$ cat config.mk
export PLATFORM = asap7
export DESIGN_NAME = multiword_add_ctrl
export DESIGN_NICKNAME = d
export VERILOG_FILES = /design/src/rtl/adder_pkg.sv /design/src/rtl/add_slice.sv /design/src/rtl/multiword_add_ctrl.sv
export SDC_FILE = /design/constraint.sdc
export NUM_CORES = 1
export LEC_CHECK = 0
export ABC_AREA = 0
export BUFFER_PORTS_ARGS = -buffer_cell BUFx3_ASAP7_75t_R
export CAP_MARGIN = 5
export CORE_MARGIN = 1
export CORE_UTILIZATION = 30
export CORNER = BC
export DETAILED_ROUTE_END_ITERATION = 12
export PLACE_DENSITY = 0.48
export SLEW_MARGIN = 20
export SYNTH_ARGS = -nofsm -noshare
export SYNTH_HDL_FRONTEND = slang
export SYNTH_SLANG_ARGS = --single-unit
export TNS_END_PERCENT = 20
$ cat constraint.sdc
# times in ps, capacitances in fF
create_clock -name clk -period 230 [get_ports clk]
set_clock_uncertainty 10 [all_clocks]
set_input_delay 11.5 -clock clk [delete_from_list [all_inputs] [get_ports clk]]
set_output_delay 11.5 -clock clk [all_outputs]
set_load 2 [all_outputs]
$ cat src/rtl/adder_pkg.sv
// Shared definitions for the multi-word adder sequencer: controller state
// encoding and the default slice geometry.
package adder_pkg;

  // Controller states; the encodings are fixed so waveforms stay readable.
  typedef enum logic [1:0] {
    ST_IDLE = 2'd0,
    ST_RUN  = 2'd1,
    ST_DONE = 2'd2
  } state_e;

  // Default geometry: a 4-bit slice used four times gives a 16-bit add.
  localparam int DEF_SLICE_W    = 4;
  localparam int DEF_NUM_SLICES = 4;

endpackage : adder_pkg

$ cat src/rtl/add_slice.sv
// Combinational SLICE_W-bit ripple-carry adder slice. Besides the carry-out
// it exposes the carry into its top bit so the caller can form the signed
// overflow flag when this slice holds the operand MSBs.
module add_slice #(
  parameter int SLICE_W = 4
) (
  input  logic [SLICE_W-1:0] a,
  input  logic [SLICE_W-1:0] b,
  input  logic               c_in,
  output logic [SLICE_W-1:0] sum,
  output logic               c_out,
  output logic               msb_carry_in
);

  // Ripple the carry bit by bit from the LSB upwards.
  always_comb begin
    logic c;
    // NOTE: every output gets a default before the loop so no path leaves one unassigned (which would infer a latch).
    sum          = '0;
    msb_carry_in = 1'b0;
    c            = c_in;
    for (int i = 0; i < SLICE_W; i++) begin
      // The last iteration leaves the carry into the top bit here.
      msb_carry_in = c;
      sum[i]       = a[i] ^ b[i] ^ c;
      c            = (a[i] & b[i]) | (a[i] & c) | (b[i] & c);
    end
    c_out = c;
  end

endmodule : add_slice

$ cat src/rtl/multiword_add_ctrl.sv
// Multi-word adder sequencer: performs a SLICE_W*NUM_SLICES-bit addition by
// feeding one shared SLICE_W-bit add_slice, least-significant slice first,
// with the inter-slice carry held in a register. Operands come in and the
// result goes out over valid/ready handshakes.
//
// Build option: define MULTIWORD_ADD_SUB_EN to add a 'sub' input. With sub=1
// the operation is a - b: b is inverted when latched, c_in acts as borrow-in
// and c_out reports borrow-out. Without the macro the block only adds.
module multiword_add_ctrl
  import adder_pkg::*;
#(
  parameter int SLICE_W    = DEF_SLICE_W,
  parameter int NUM_SLICES = DEF_NUM_SLICES
) (
  input  logic                          clk,
  input  logic                          reset,
  input  logic                          in_valid,
  output logic                          in_ready,
  input  logic [SLICE_W*NUM_SLICES-1:0] a,
  input  logic [SLICE_W*NUM_SLICES-1:0] b,
  input  logic                          c_in,
`ifdef MULTIWORD_ADD_SUB_EN
  input  logic                          sub,
`endif
  output logic                          out_valid,
  input  logic                          out_ready,
  output logic [SLICE_W*NUM_SLICES-1:0] sum,
  output logic                          c_out,
  output logic                          ovf
);

  localparam int W     = SLICE_W * NUM_SLICES;
  localparam int CNT_W = (NUM_SLICES > 1) ? $clog2(NUM_SLICES) : 1;
  localparam logic [CNT_W-1:0] LAST_CNT = CNT_W'(NUM_SLICES - 1);

  state_e           state_q, state_d;
  logic [W-1:0]     a_q, a_d;        // operand A shift register
  logic [W-1:0]     b_q, b_d;        // operand B shift register (pre-inverted when subtracting)
  logic [W-1:0]     acc_q, acc_d;    // partial result, filled from the top
  logic [W-1:0]     sum_q, sum_d;    // last complete result, presented on sum
  logic             carry_q, carry_d;
  logic             sub_q, sub_d;
  logic             c_out_q, c_out_d;
  logic             ovf_q, ovf_d;
  logic [CNT_W-1:0] cnt_q, cnt_d;

  logic               sub_w;
  logic [SLICE_W-1:0] s_sum;
  logic               s_cout;
  logic               s_msb_cin;
  logic [W-1:0]       acc_shift;

`ifdef MULTIWORD_ADD_SUB_EN
  assign sub_w = sub;
`else
  assign sub_w = 1'b0;
`endif

  add_slice #(
    .SLICE_W (SLICE_W)
  ) u_slice (
    .a            (a_q[SLICE_W-1:0]),
    .b            (b_q[SLICE_W-1:0]),
    .c_in         (carry_q),
    .sum          (s_sum),
    .c_out        (s_cout),
    .msb_carry_in (s_msb_cin)
  );

  // New slice result enters at the top; after NUM_SLICES shifts the
  // first slice has reached the LSB position.
  assign acc_shift = (acc_q >> SLICE_W) | (W'(s_sum) << (W - SLICE_W));

  // Next-state and handshake logic for the IDLE -> RUN -> DONE sequence.
  always_comb begin
    state_d   = state_q;
    a_d       = a_q;
    b_d       = b_q;
    acc_d     = acc_q;
    sum_d     = sum_q;
    carry_d   = carry_q;
    sub_d     = sub_q;
    c_out_d   = c_out_q;
    ovf_d     = ovf_q;
    cnt_d     = cnt_q;
    in_ready  = 1'b0;
    out_valid = 1'b0;

    unique case (state_q)
      ST_IDLE: begin
        in_ready = 1'b1;
        if (in_valid) begin
          a_d     = a;
          b_d     = sub_w ? ~b : b;
          carry_d = c_in ^ sub_w;
          sub_d   = sub_w;
          acc_d   = '0;
          cnt_d   = '0;
          state_d = ST_RUN;
        end
      end

      ST_RUN: begin
        a_d     = a_q >> SLICE_W;
        b_d     = b_q >> SLICE_W;
        acc_d   = acc_shift;
        carry_d = s_cout;
        cnt_d   = cnt_q + CNT_W'(1);
        if (cnt_q == LAST_CNT) begin
          // Publish the finished result in one step so no partial
          // value ever appears on the outputs.
          sum_d   = acc_shift;
          c_out_d = s_cout ^ sub_q;
          ovf_d   = s_cout ^ s_msb_cin;
          cnt_d   = '0;
          state_d = ST_DONE;
        end
      end

      ST_DONE: begin
        out_valid = 1'b1;
        if (out_ready) begin
          state_d = ST_IDLE;
        end
      end

      default: begin
        state_d = ST_IDLE;
      end
    endcase
  end

  // State and datapath registers.
  always_ff @(posedge clk or posedge reset) begin
    // NOTE: all of these are plain flops rather than a memory, so every one is cleared by reset; an abandoned operation leaves nothing behind.
    if (reset) begin
      state_q <= ST_IDLE;
      a_q     <= '0;
      b_q     <= '0;
      acc_q   <= '0;
      sum_q   <= '0;
      carry_q <= 1'b0;
      sub_q   <= 1'b0;
      c_out_q <= 1'b0;
      ovf_q   <= 1'b0;
      cnt_q   <= '0;
    end else begin
      // NOTE: non-blocking assignments so every flop samples the pre-edge values computed above.
      state_q <= state_d;
      a_q     <= a_d;
      b_q     <= b_d;
      acc_q   <= acc_d;
      sum_q   <= sum_d;
      carry_q <= carry_d;
      sub_q   <= sub_d;
      c_out_q <= c_out_d;
      ovf_q   <= ovf_d;
      cnt_q   <= cnt_d;
    end
  end

  assign sum   = sum_q;
  assign c_out = c_out_q;
  assign ovf   = ovf_q;

endmodule : multiword_add_ctrl

# Word level (Yosys, flattened, before mapping)

Index checks and enable logic that the tools add are counted.

Bitwise logic cells: 30
Reductions and logical operators: 5
Mux-type cells: 17
$add $sub $neg: 1
Equal/unequal tests: 6

Operator list:

| cell                                                             | count |
|---|---|
| 16-bit case mux with 2 select lines                              | 3 |
| 16-bit 2-to-1 mux                                                | 3 |
| 12-bit by 16-bit bitwise OR with 16-bit output                   | 1 |
| 1-bit bitwise AND                                                | 12 |
| 2-bit 2-to-1 mux                                                 | 5 |
| 1-bit XOR                                                        | 9 |
| 1-bit bitwise OR                                                 | 8 |
| 2-bit inequality test (second input constant)                    | 3 |
| 2-bit case mux with 3 select lines                               | 1 |
| 2-bit == test (second input constant)                            | 2 |
| 2-bit case mux with 2 select lines                               | 1 |
| 2-bit AND reduction                                              | 2 |
| 1-bit 2-to-1 mux                                                 | 3 |
| 3-bit AND reduction                                              | 1 |
| 2-bit by 1-bit adder with 2-bit output (second input constant)   | 1 |
| 2-bit by 1-bit == test with 1-bit output (second input constant) | 1 |
| 2-bit logical NOT                                                | 1 |
| 1-bit case mux with 2 select lines                               | 1 |
| 2-bit nonzero test                                               | 1 |

Bits of input ports: 37
Bits in registers: 71

# Depth between registers and ports, before layout

Gate-level depths: netlist (run 1).

Word-level depth: 13
Mapped depth: 10
Depth with buffers taken out: 10

# Hierarchy

A second synthesis (run 1) with hierarchy kept.

Cell total of the unflattened synthesis: 297
Area, all modules: 48.231 um^2

Modules (own cells, without submodules):

| module             | area each (um^2) | times used | cells each |
|---|---|---|---|
| multiword_add_ctrl | 46.831           | 1          | 285 |
| add_slice          | 1.400            | 1          | 12 |

# Least setup slack after synthesis (run 1)

OpenSTA, ideal clock, no wires.

Path type: reg-to-reg
From: register b_q[0]
To: register ovf_q, in the netlist ovf
Stages on the path, launching flop included: 11
Period minus slack after synthesis: 242.4 ps
Setup time: 15.0 ps
Setup slack: -12.4 ps
Data arrival time: 217.3 ps
Cells stage by stage: DFFASRHQNx1 -> FAx1 -> INVx1 -> FAx1 -> INVx1 -> FAx1 -> INVx1 -> FAx1 -> XNOR2x2 -> AND4x1 -> AOI21x1

Cells in the longest elaborated chain, start to end: 13
Elaborated cells between the ends (all ways): 17

RTL lines:

| what                     | line                      | text |
|---|---|---|
| start: declaration       | multiword_add_ctrl.sv:38  | `logic [W-1:0] b_q, b_d;` |
| start signal: assignment | multiword_add_ctrl.sv:139 | `b_q <= '0;` |
| start signal: assignment | multiword_add_ctrl.sv:151 | `b_q <= b_d;` |
| 1-bit bitwise AND        | add_slice.sv:26           | `c = (a[i] & b[i]) \| (a[i] & c) \| (b[i] & c);` |
| 1-bit bitwise OR         | add_slice.sv:26           |  |
| 1-bit bitwise OR *       | add_slice.sv:26           |  |
| 1-bit bitwise AND        | add_slice.sv:26           |  |
| 1-bit bitwise OR         | add_slice.sv:26           |  |
| 1-bit bitwise OR *       | add_slice.sv:26           |  |
| 1-bit bitwise AND        | add_slice.sv:26           |  |
| 1-bit bitwise OR         | add_slice.sv:26           |  |
| 1-bit bitwise OR *       | add_slice.sv:26           |  |
| 1-bit bitwise AND        | add_slice.sv:26           |  |
| 1-bit bitwise OR         | add_slice.sv:26           |  |
| 1-bit bitwise OR *       | add_slice.sv:26           |  |
| named net s_cout         | multiword_add_ctrl.sv:49  | `logic s_cout;` |
| 1-bit XOR *              | multiword_add_ctrl.sv:114 | `ovf_d = s_cout ^ s_msb_cin;` |
| end signal: assignment   | multiword_add_ctrl.sv:157 | `ovf_q <= ovf_d;` |
| end: declaration         | multiword_add_ctrl.sv:44  | `logic ovf_q, ovf_d;` |

Mark *: on every way through the listed nets, which the timed path passes. The rest lies on a longest branch.
A chain may end at the register's enable or synchronous reset.

# Worst setup path in the final report (run 1)

Same ends and word-level chain as after synthesis.

==> results of run 1 <==
kinds of logic after synthesis:
kind of cell	synth area share
buf+inv	0.102
compound gates	0.226
flops	0.543
simple gates	0.108
fa+ha+maj	0.0175
xor+xnor	0.00343
other cells	0.000935
state kept, by name, summed over array words and instances (netlist names):
register,cells
a_q,16
c_out,1
state_q,2
b_q,16
carry_q,1
cnt_q,2
ovf,1
acc_q,12
sum,16
per-stage QoR:
| step | setup WS (ps) | utilization | total power, mW | setup TNS (ps) |
|---|---|---|---|---|
| final | -18.4 | 0.427 | 2.40 | -42.8 |
| after global routing | -30.5 | 0.427 | 2.50 | -102 |
| after CTS | -19.6 | 0.427 | 2.41 | -49.6 |
| after detailed placement | -16.7 | 0.375 | 2.05 | -37.6 |
| after global placement | -15.9 | 0.375 | 2.04 | -34.8 |
| after floorplan | -12.4 | - | 1.80 | -21.3 |
layout make-up:
class,count,area share
Tap cell,90,0.0407
Clock inverter,1,0.00113
Multi-Input combinational cell,128,0.257
Inverter,65,0.0448
Timing Repair Buffer,153,0.191
Clock buffer,13,0.0253
Tie cell,67,0.0455
Sequential cell,67,0.394
layer usage:
layer | share of wire | vias up | wire, um
M1 | - | 1318 | -
M6 | 0 | 0 | 0
M2 | 0.41 | 1962 | 412
M3 | 0.47 | 137 | 475
M4 | 0.066 | 44 | 67
M7 | 0 | - | 0
M5 | 0.053 | 0 | 53
worst max path at each step:
stage | startpoint | to | slack, ps | depth (start not counted)
2_1_floorplan | b_q[0] | ovf | -12 | 10
3_5_place_dp | b_q[0] | ovf | -17 | 10
5_1_grt | b_q[0] | ovf | -30 | 10
6_report | b_q[0] | ovf | -18 | 10
3_3_place_gp | b_q[0] | ovf | -16 | 10
4_1_cts | b_q[0] | ovf | -20 | 10
where the power goes:
group | total (mW) | switching, mW | internal [mW]
registers | 0.946 | 0.202 | 0.744
logic | 1.12 | 0.602 | 0.517
clock network | 0.331 | 0.152 | 0.178
worst max-delay path: stages (launching register included):
cell         delay, ps
DFFASRHQNx1         50
FAx1                22
INVx1               12
FAx1                17
INVx1               12
FAx1                20
INVx1               13
FAx1                23
XNOR2x2             30
AND4x1              14
AOI21x1              9
cell usage in the layout, fill, tap and decap left out, types with 2 or more instances in the layout:
cell type,netlist,layout
BUFx3,8,66
AO32x1,9,9
BUFx12,0,2
INVx1,64,63
AND4x1,18,18
TIEHIx1,1,67
DFFASRHQNx1,67,67
BUFx6f,1,3
AOI21x1,18,18
FAx1,4,4
AND3x1,27,27
BUFx2,9,85
INVx3,1,2
OAI22x1,12,12
AND2x2,4,4
AOI221x1,25,25
BUFx4,0,9
OA21x2,2,2
timing repair:
item,in CTS,in global routing
setup buffers,0,0
hold endpoints to repair,59,7
endpoints found under the setup margin,4,5
pin swaps,0,0
hold buffers,83,1
==> impl_metrics.json, run 1 <==
{
  "cts.reportedPaths.clkPinSlew_ps": 17,
  "r2r-start": "b_q[0]",
  "insertedDiodeCount": 0,
  "final_nets": 532,
  "failed_checks": "setup timing",
  "wirelength_um": 1010,
  "grt_use_m3": 0.113,
  "clock_latency_ps": 47,
  "place.gp.congestion": 0.505,
  "numCtsBuffers": 9,
  "final_max_slew_viol_count": 0,
  "period_needed_ps": 248,
  "crit_path_max_fanout": 2,
  "vias": 3461,
  "ys_warn_count": 1,
  "drive_gt1_frac": 0.360,
  "rsz0062_at_grt": "true",
  "maxCapViolCount": 0,
  "core_um2": 151,
  "multi_input_area_um2": 16.6,
  "yosysSeqAreaShare": 0.543,
  "rr_endpoint": "ovf",
  "cts_root_buffer": "BUFx4",
  "critPathCaptureType": "register",
  "post-route-cell-area_um2": 64.5,
  "wl_per_cell_um": 1.73,
  "critPathKind": "reg2reg",
  "worstHoldStart": "b[13]",
  "yosys.area.top_type": "DFFASRHQNx1",
  "start_kind": "register",
  "hpwl_um": 657,
  "grt_pass1_wl_um": 1630,
  "hold_class": "in2reg",
  "finalHoldViolCount": 0,
  "rrSetupSlack_ps": -18,
  "synth-async-reset-ratio": 1.00,
  "slew_headroom": 0.691,
  "setup_violations": 4,
  "pin_count": 57,
  "vdd_ir_drop_max_mv": 7.56,
  "p_leak_nw": 27.2,
  "area.growth.synth_to_final_pct": 37.8,
  "clockBufferDepth": 2,
  "arrival_ps": 271,
  "dieHeight_um": 14.5,
  "cts_tree": "built",
  "use_m2": 0.140,
  "cts_sinks": 67,
  "drcViolationCount": 0,
  "io_buffers": 56,
  "whs_ps": 1.70,
  "post_cts_resized": 0,
  "synth_ff_type": "DFFASRHQNx1",
  "yosys-top-cells-area": "DFFASRHQNx1 (54%), AOI221x1 (11%), INVx1 (6.0%), AND3x1 (5.0%), AOI21x1 (4.5%)",
  "die_w_um": 14.5,
  "yosysUniqueCellTypes": 27,
  "grt_pass1_vias": 3323,
  "min_to": "b_q[13]",
  "firstDrtPassIters": 2,
  "syn-instance-count": 281,
  "die-area_um2": 210,
  "place_area_um2": 56.6,
  "syn_avg_cell_area_um2": 0.166,
  "fmax_mhz": 4030,
  "stdcell_count": 584,
  "row_count": 45,
  "h-tree-depth": 3,
  "outcome": "complete, but fails checks",
  "ys_ff_latch": 67,
  "use_m4": 0.0241,
  "groute.usage.overall": 0.0616,
  "grt_max_degree": 49,
  "nFillCells": 766,
  "synth_most_common_cell": "DFFASRHQNx1",
  "cp.required_ps": 252,
  "seq_area_um2": 25.4,
  "via_per_inst": 5.93,
  "hold_depth": 5,
  "syn_area_um2": 46.8,
  "finalWorstSetupSlack_ps": -18.4,
  "overflow": 0,
  "numPlacedInstances": 486,
  "power_density_nw_per_um2": 37200,
  "start_util": 0.310,
  "worstRegToRegCells": 10,
  "synth.top_cells.by_count": "DFFASRHQNx1 (67), INVx1 (64), AND3x1 (27), AOI221x1 (25)",
  "netlist.area_leader.share": 0.543,
  "drt_iter0_markers": 120,
  "ant_nets": 0,
  "worst_pin_slew_ps": 98.8,
  "busiest_layer": "M2",
  "fin_crit_sh": 1.08
}
Power figures use the tool's default switching activity.
==> run 2: changes to the inputs <==
--- a/config.mk
+++ b/config.mk
@@ -12,7 +12,7 @@
 export CORE_UTILIZATION = 30
 export CORNER = BC
 export DETAILED_ROUTE_END_ITERATION = 12
-export PLACE_DENSITY = 0.48
+export PLACE_DENSITY = 0.62
 export SLEW_MARGIN = 20
 export SYNTH_ARGS = -nofsm -noshare
 export SYNTH_HDL_FRONTEND = slang
==> impl_metrics.json, run 2 (same netlist as run 1, synthesis figures left out) <==
{
  "cts_tree": "built",
  "m4_length_um": 80,
  "r2r-start": "b_q[0]",
  "cp.required_ps": 253,
  "rr_endpoint": "ovf",
  "worst-path-buf-inv": 3,
  "worstRegToRegCells": 10,
  "clock_latency_ps": 47,
  "cts.reportedPaths.clkPinSlew_ps": 17,
  "ant_nets": 0,
  "pin_count": 57,
  "worstHoldStart": "a[14]",
  "clockBufferDepth": 2,
  "post_cts_resized": 0,
  "dieHeight_um": 14.5,
  "layout_common_cells": "BUFx2 (86), DFFASRHQNx1 (67), TIEHIx1 (67), BUFx3 (67), INVx1 (63)",
  "report.power.total_mw": 2.42,
  "core_um2": 151,
  "cp_slowest_cell": "DFFASRHQNx1",
  "grt_pass1_wl_um": 1620,
  "postCtsSetupRepairBufs": 0,
  "row_count": 45,
  "firstDrtPassIters": 3,
  "start_util": 0.310,
  "cp_top_family": "adder cells",
  "arrival_ps": 273,
  "overflow": 0,
  "vias": 3476,
  "drcViolationCount": 0,
  "area.growth.synth_to_final_pct": 38.5,
  "slew_headroom": 0.638,
  "hold_depth": 5,
  "h-tree-depth": 3,
  "finalHoldViolCount": 0,
  "routed-wl-m3_um": 476,
  "min_to": "a_q[14]",
  "start_kind": "register",
  "grt_pass1_vias": 3417,
  "whs_ps": 2.20,
  "critPathCaptureType": "register",
  "crit_path_max_fanout": 2,
  "max_stage_delay_ps": 51,
  "p_leak_nw": 27.6,
  "power_density_nw_per_um2": 37400,
  "insertedDiodeCount": 0,
  "worst_pin_slew_ps": 116,
  "final_nets": 533,
  "final_common_cell": "BUFx2",
  "critPathKind": "reg2reg",
  "final_max_slew_viol_count": 0,
  "period_needed_ps": 250,
  "groute.usage.overall": 0.0603,
  "wirelength_um": 980,
  "die-area_um2": 210,
  "drt_iter0_markers": 74,
  "io_buffers": 56,
  "finalWorstSetupSlack_ps": -19.7,
  "die_w_um": 14.5,
  "place.gp.congestion": 0.518,
  "drive_gt1_frac": 0.364,
  "fmax_mhz": 4010,
  "hpwl_um": 666,
  "failed_checks": "setup timing",
  "rrSetupSlack_ps": -20,
  "cts_root_buffer": "BUFx4",
  "via_per_inst": 5.92,
  "numCtsBuffers": 9,
  "cts_sinks": 67,
  "maxCapViolCount": 0,
  "crit_top_cell": "FAx1",
  "wl_per_cell_um": 1.67,
  "crit_chain": "FAx1 > INVx1 > FAx1 > INVx1 > FAx1 > INVx1 > FAx1 > XNOR2x2 > AND4x1 > AOI21x1",
  "grt_max_degree": 31,
  "fin_crit_sh": 1.09,
  "rsz0062_at_grt": "true",
  "vdd_ir_drop_max_mv": 6.82,
  "hold_class": "in2reg",
  "wl_m2_um": 375,
  "outcome": "complete, but fails checks",
  "setup_violations": 4
}
## run 2: cell types whose count changed in the layout (fill, tap and decap cells not counted), sizes merged
cell | before | now
BUF | 166 | 168
INV | 66 | 67
## run 2: worst register-to-register path: stages (launching register included)
cell	delay (ps)
DFFASRHQNx1	51
FAx1	23
INVx1	12
FAx1	17
INVx1	12
FAx1	21
INVx1	13
FAx1	24
XNOR2x2	30
AND4x1	14
AOI21x1	10
## run 2: timing repair
action                     4_1_cts  5_1_grt
setup endpoints to repair        4        5
hold buffers                    84        1
pin swaps                        0        0
hold endpoints to repair        56        1
## run 2: stage by stage
step	area [um2]	instances	setup slack (ps)	utilization	TNS (ps)
floorplan	49.7	347	-12.4	-	-21.3
global placement	56.6	486	-14.7	0.375	-30.5
detailed placement	56.6	486	-17.8	0.375	-43.6
CTS	64.7	586	-21.0	0.429	-57.1
global route	64.8	587	-31.5	0.429	-104
finish	64.8	587	-19.7	0.429	-50.3
## run 2: layout make-up
| type | instances | area, um2 |
|---|---|---|
| Timing Repair Buffer | 154 | 12.3 |
| Tap cell | 90 | 2.62 |
| Clock buffer | 14 | 1.87 |
| Multi-Input combinational cell | 128 | 16.6 |
| Clock inverter | 2 | 0.160 |
| Inverter | 65 | 2.89 |
| Sequential cell | 67 | 25.4 |
| Tie cell | 67 | 2.93 |
| Fill cell | 740 | 86.1 |
## run 2: power by group
group	switching (mW)	total [mW]	internal, mW
Sequential	0.203	0.947	0.744
Clock	0.160	0.370	0.210
Combinational	0.598	1.11	0.507
## run 2: worst max path at each step
| stage | to | from | slack (ps) | cells past startpoint |
|---|---|---|---|---|
| floorplan | ovf | b_q[0] | -12 | 10 |
| global placement | ovf | b_q[0] | -15 | 10 |
| detailed placement | ovf | b_q[0] | -18 | 10 |
| CTS | ovf | b_q[0] | -21 | 10 |
| global route | ovf | b_q[0] | -32 | 10 |
| finish | ovf | b_q[0] | -20 | 10 |
## run 2: per-layer routing
metal  part of all wire  global-route usage
M2                 0.38               0.135
M3                 0.49               0.114
M4                0.082              0.0219
M5                0.048              0.0259
M6                    0                   0
M7                    0                   0
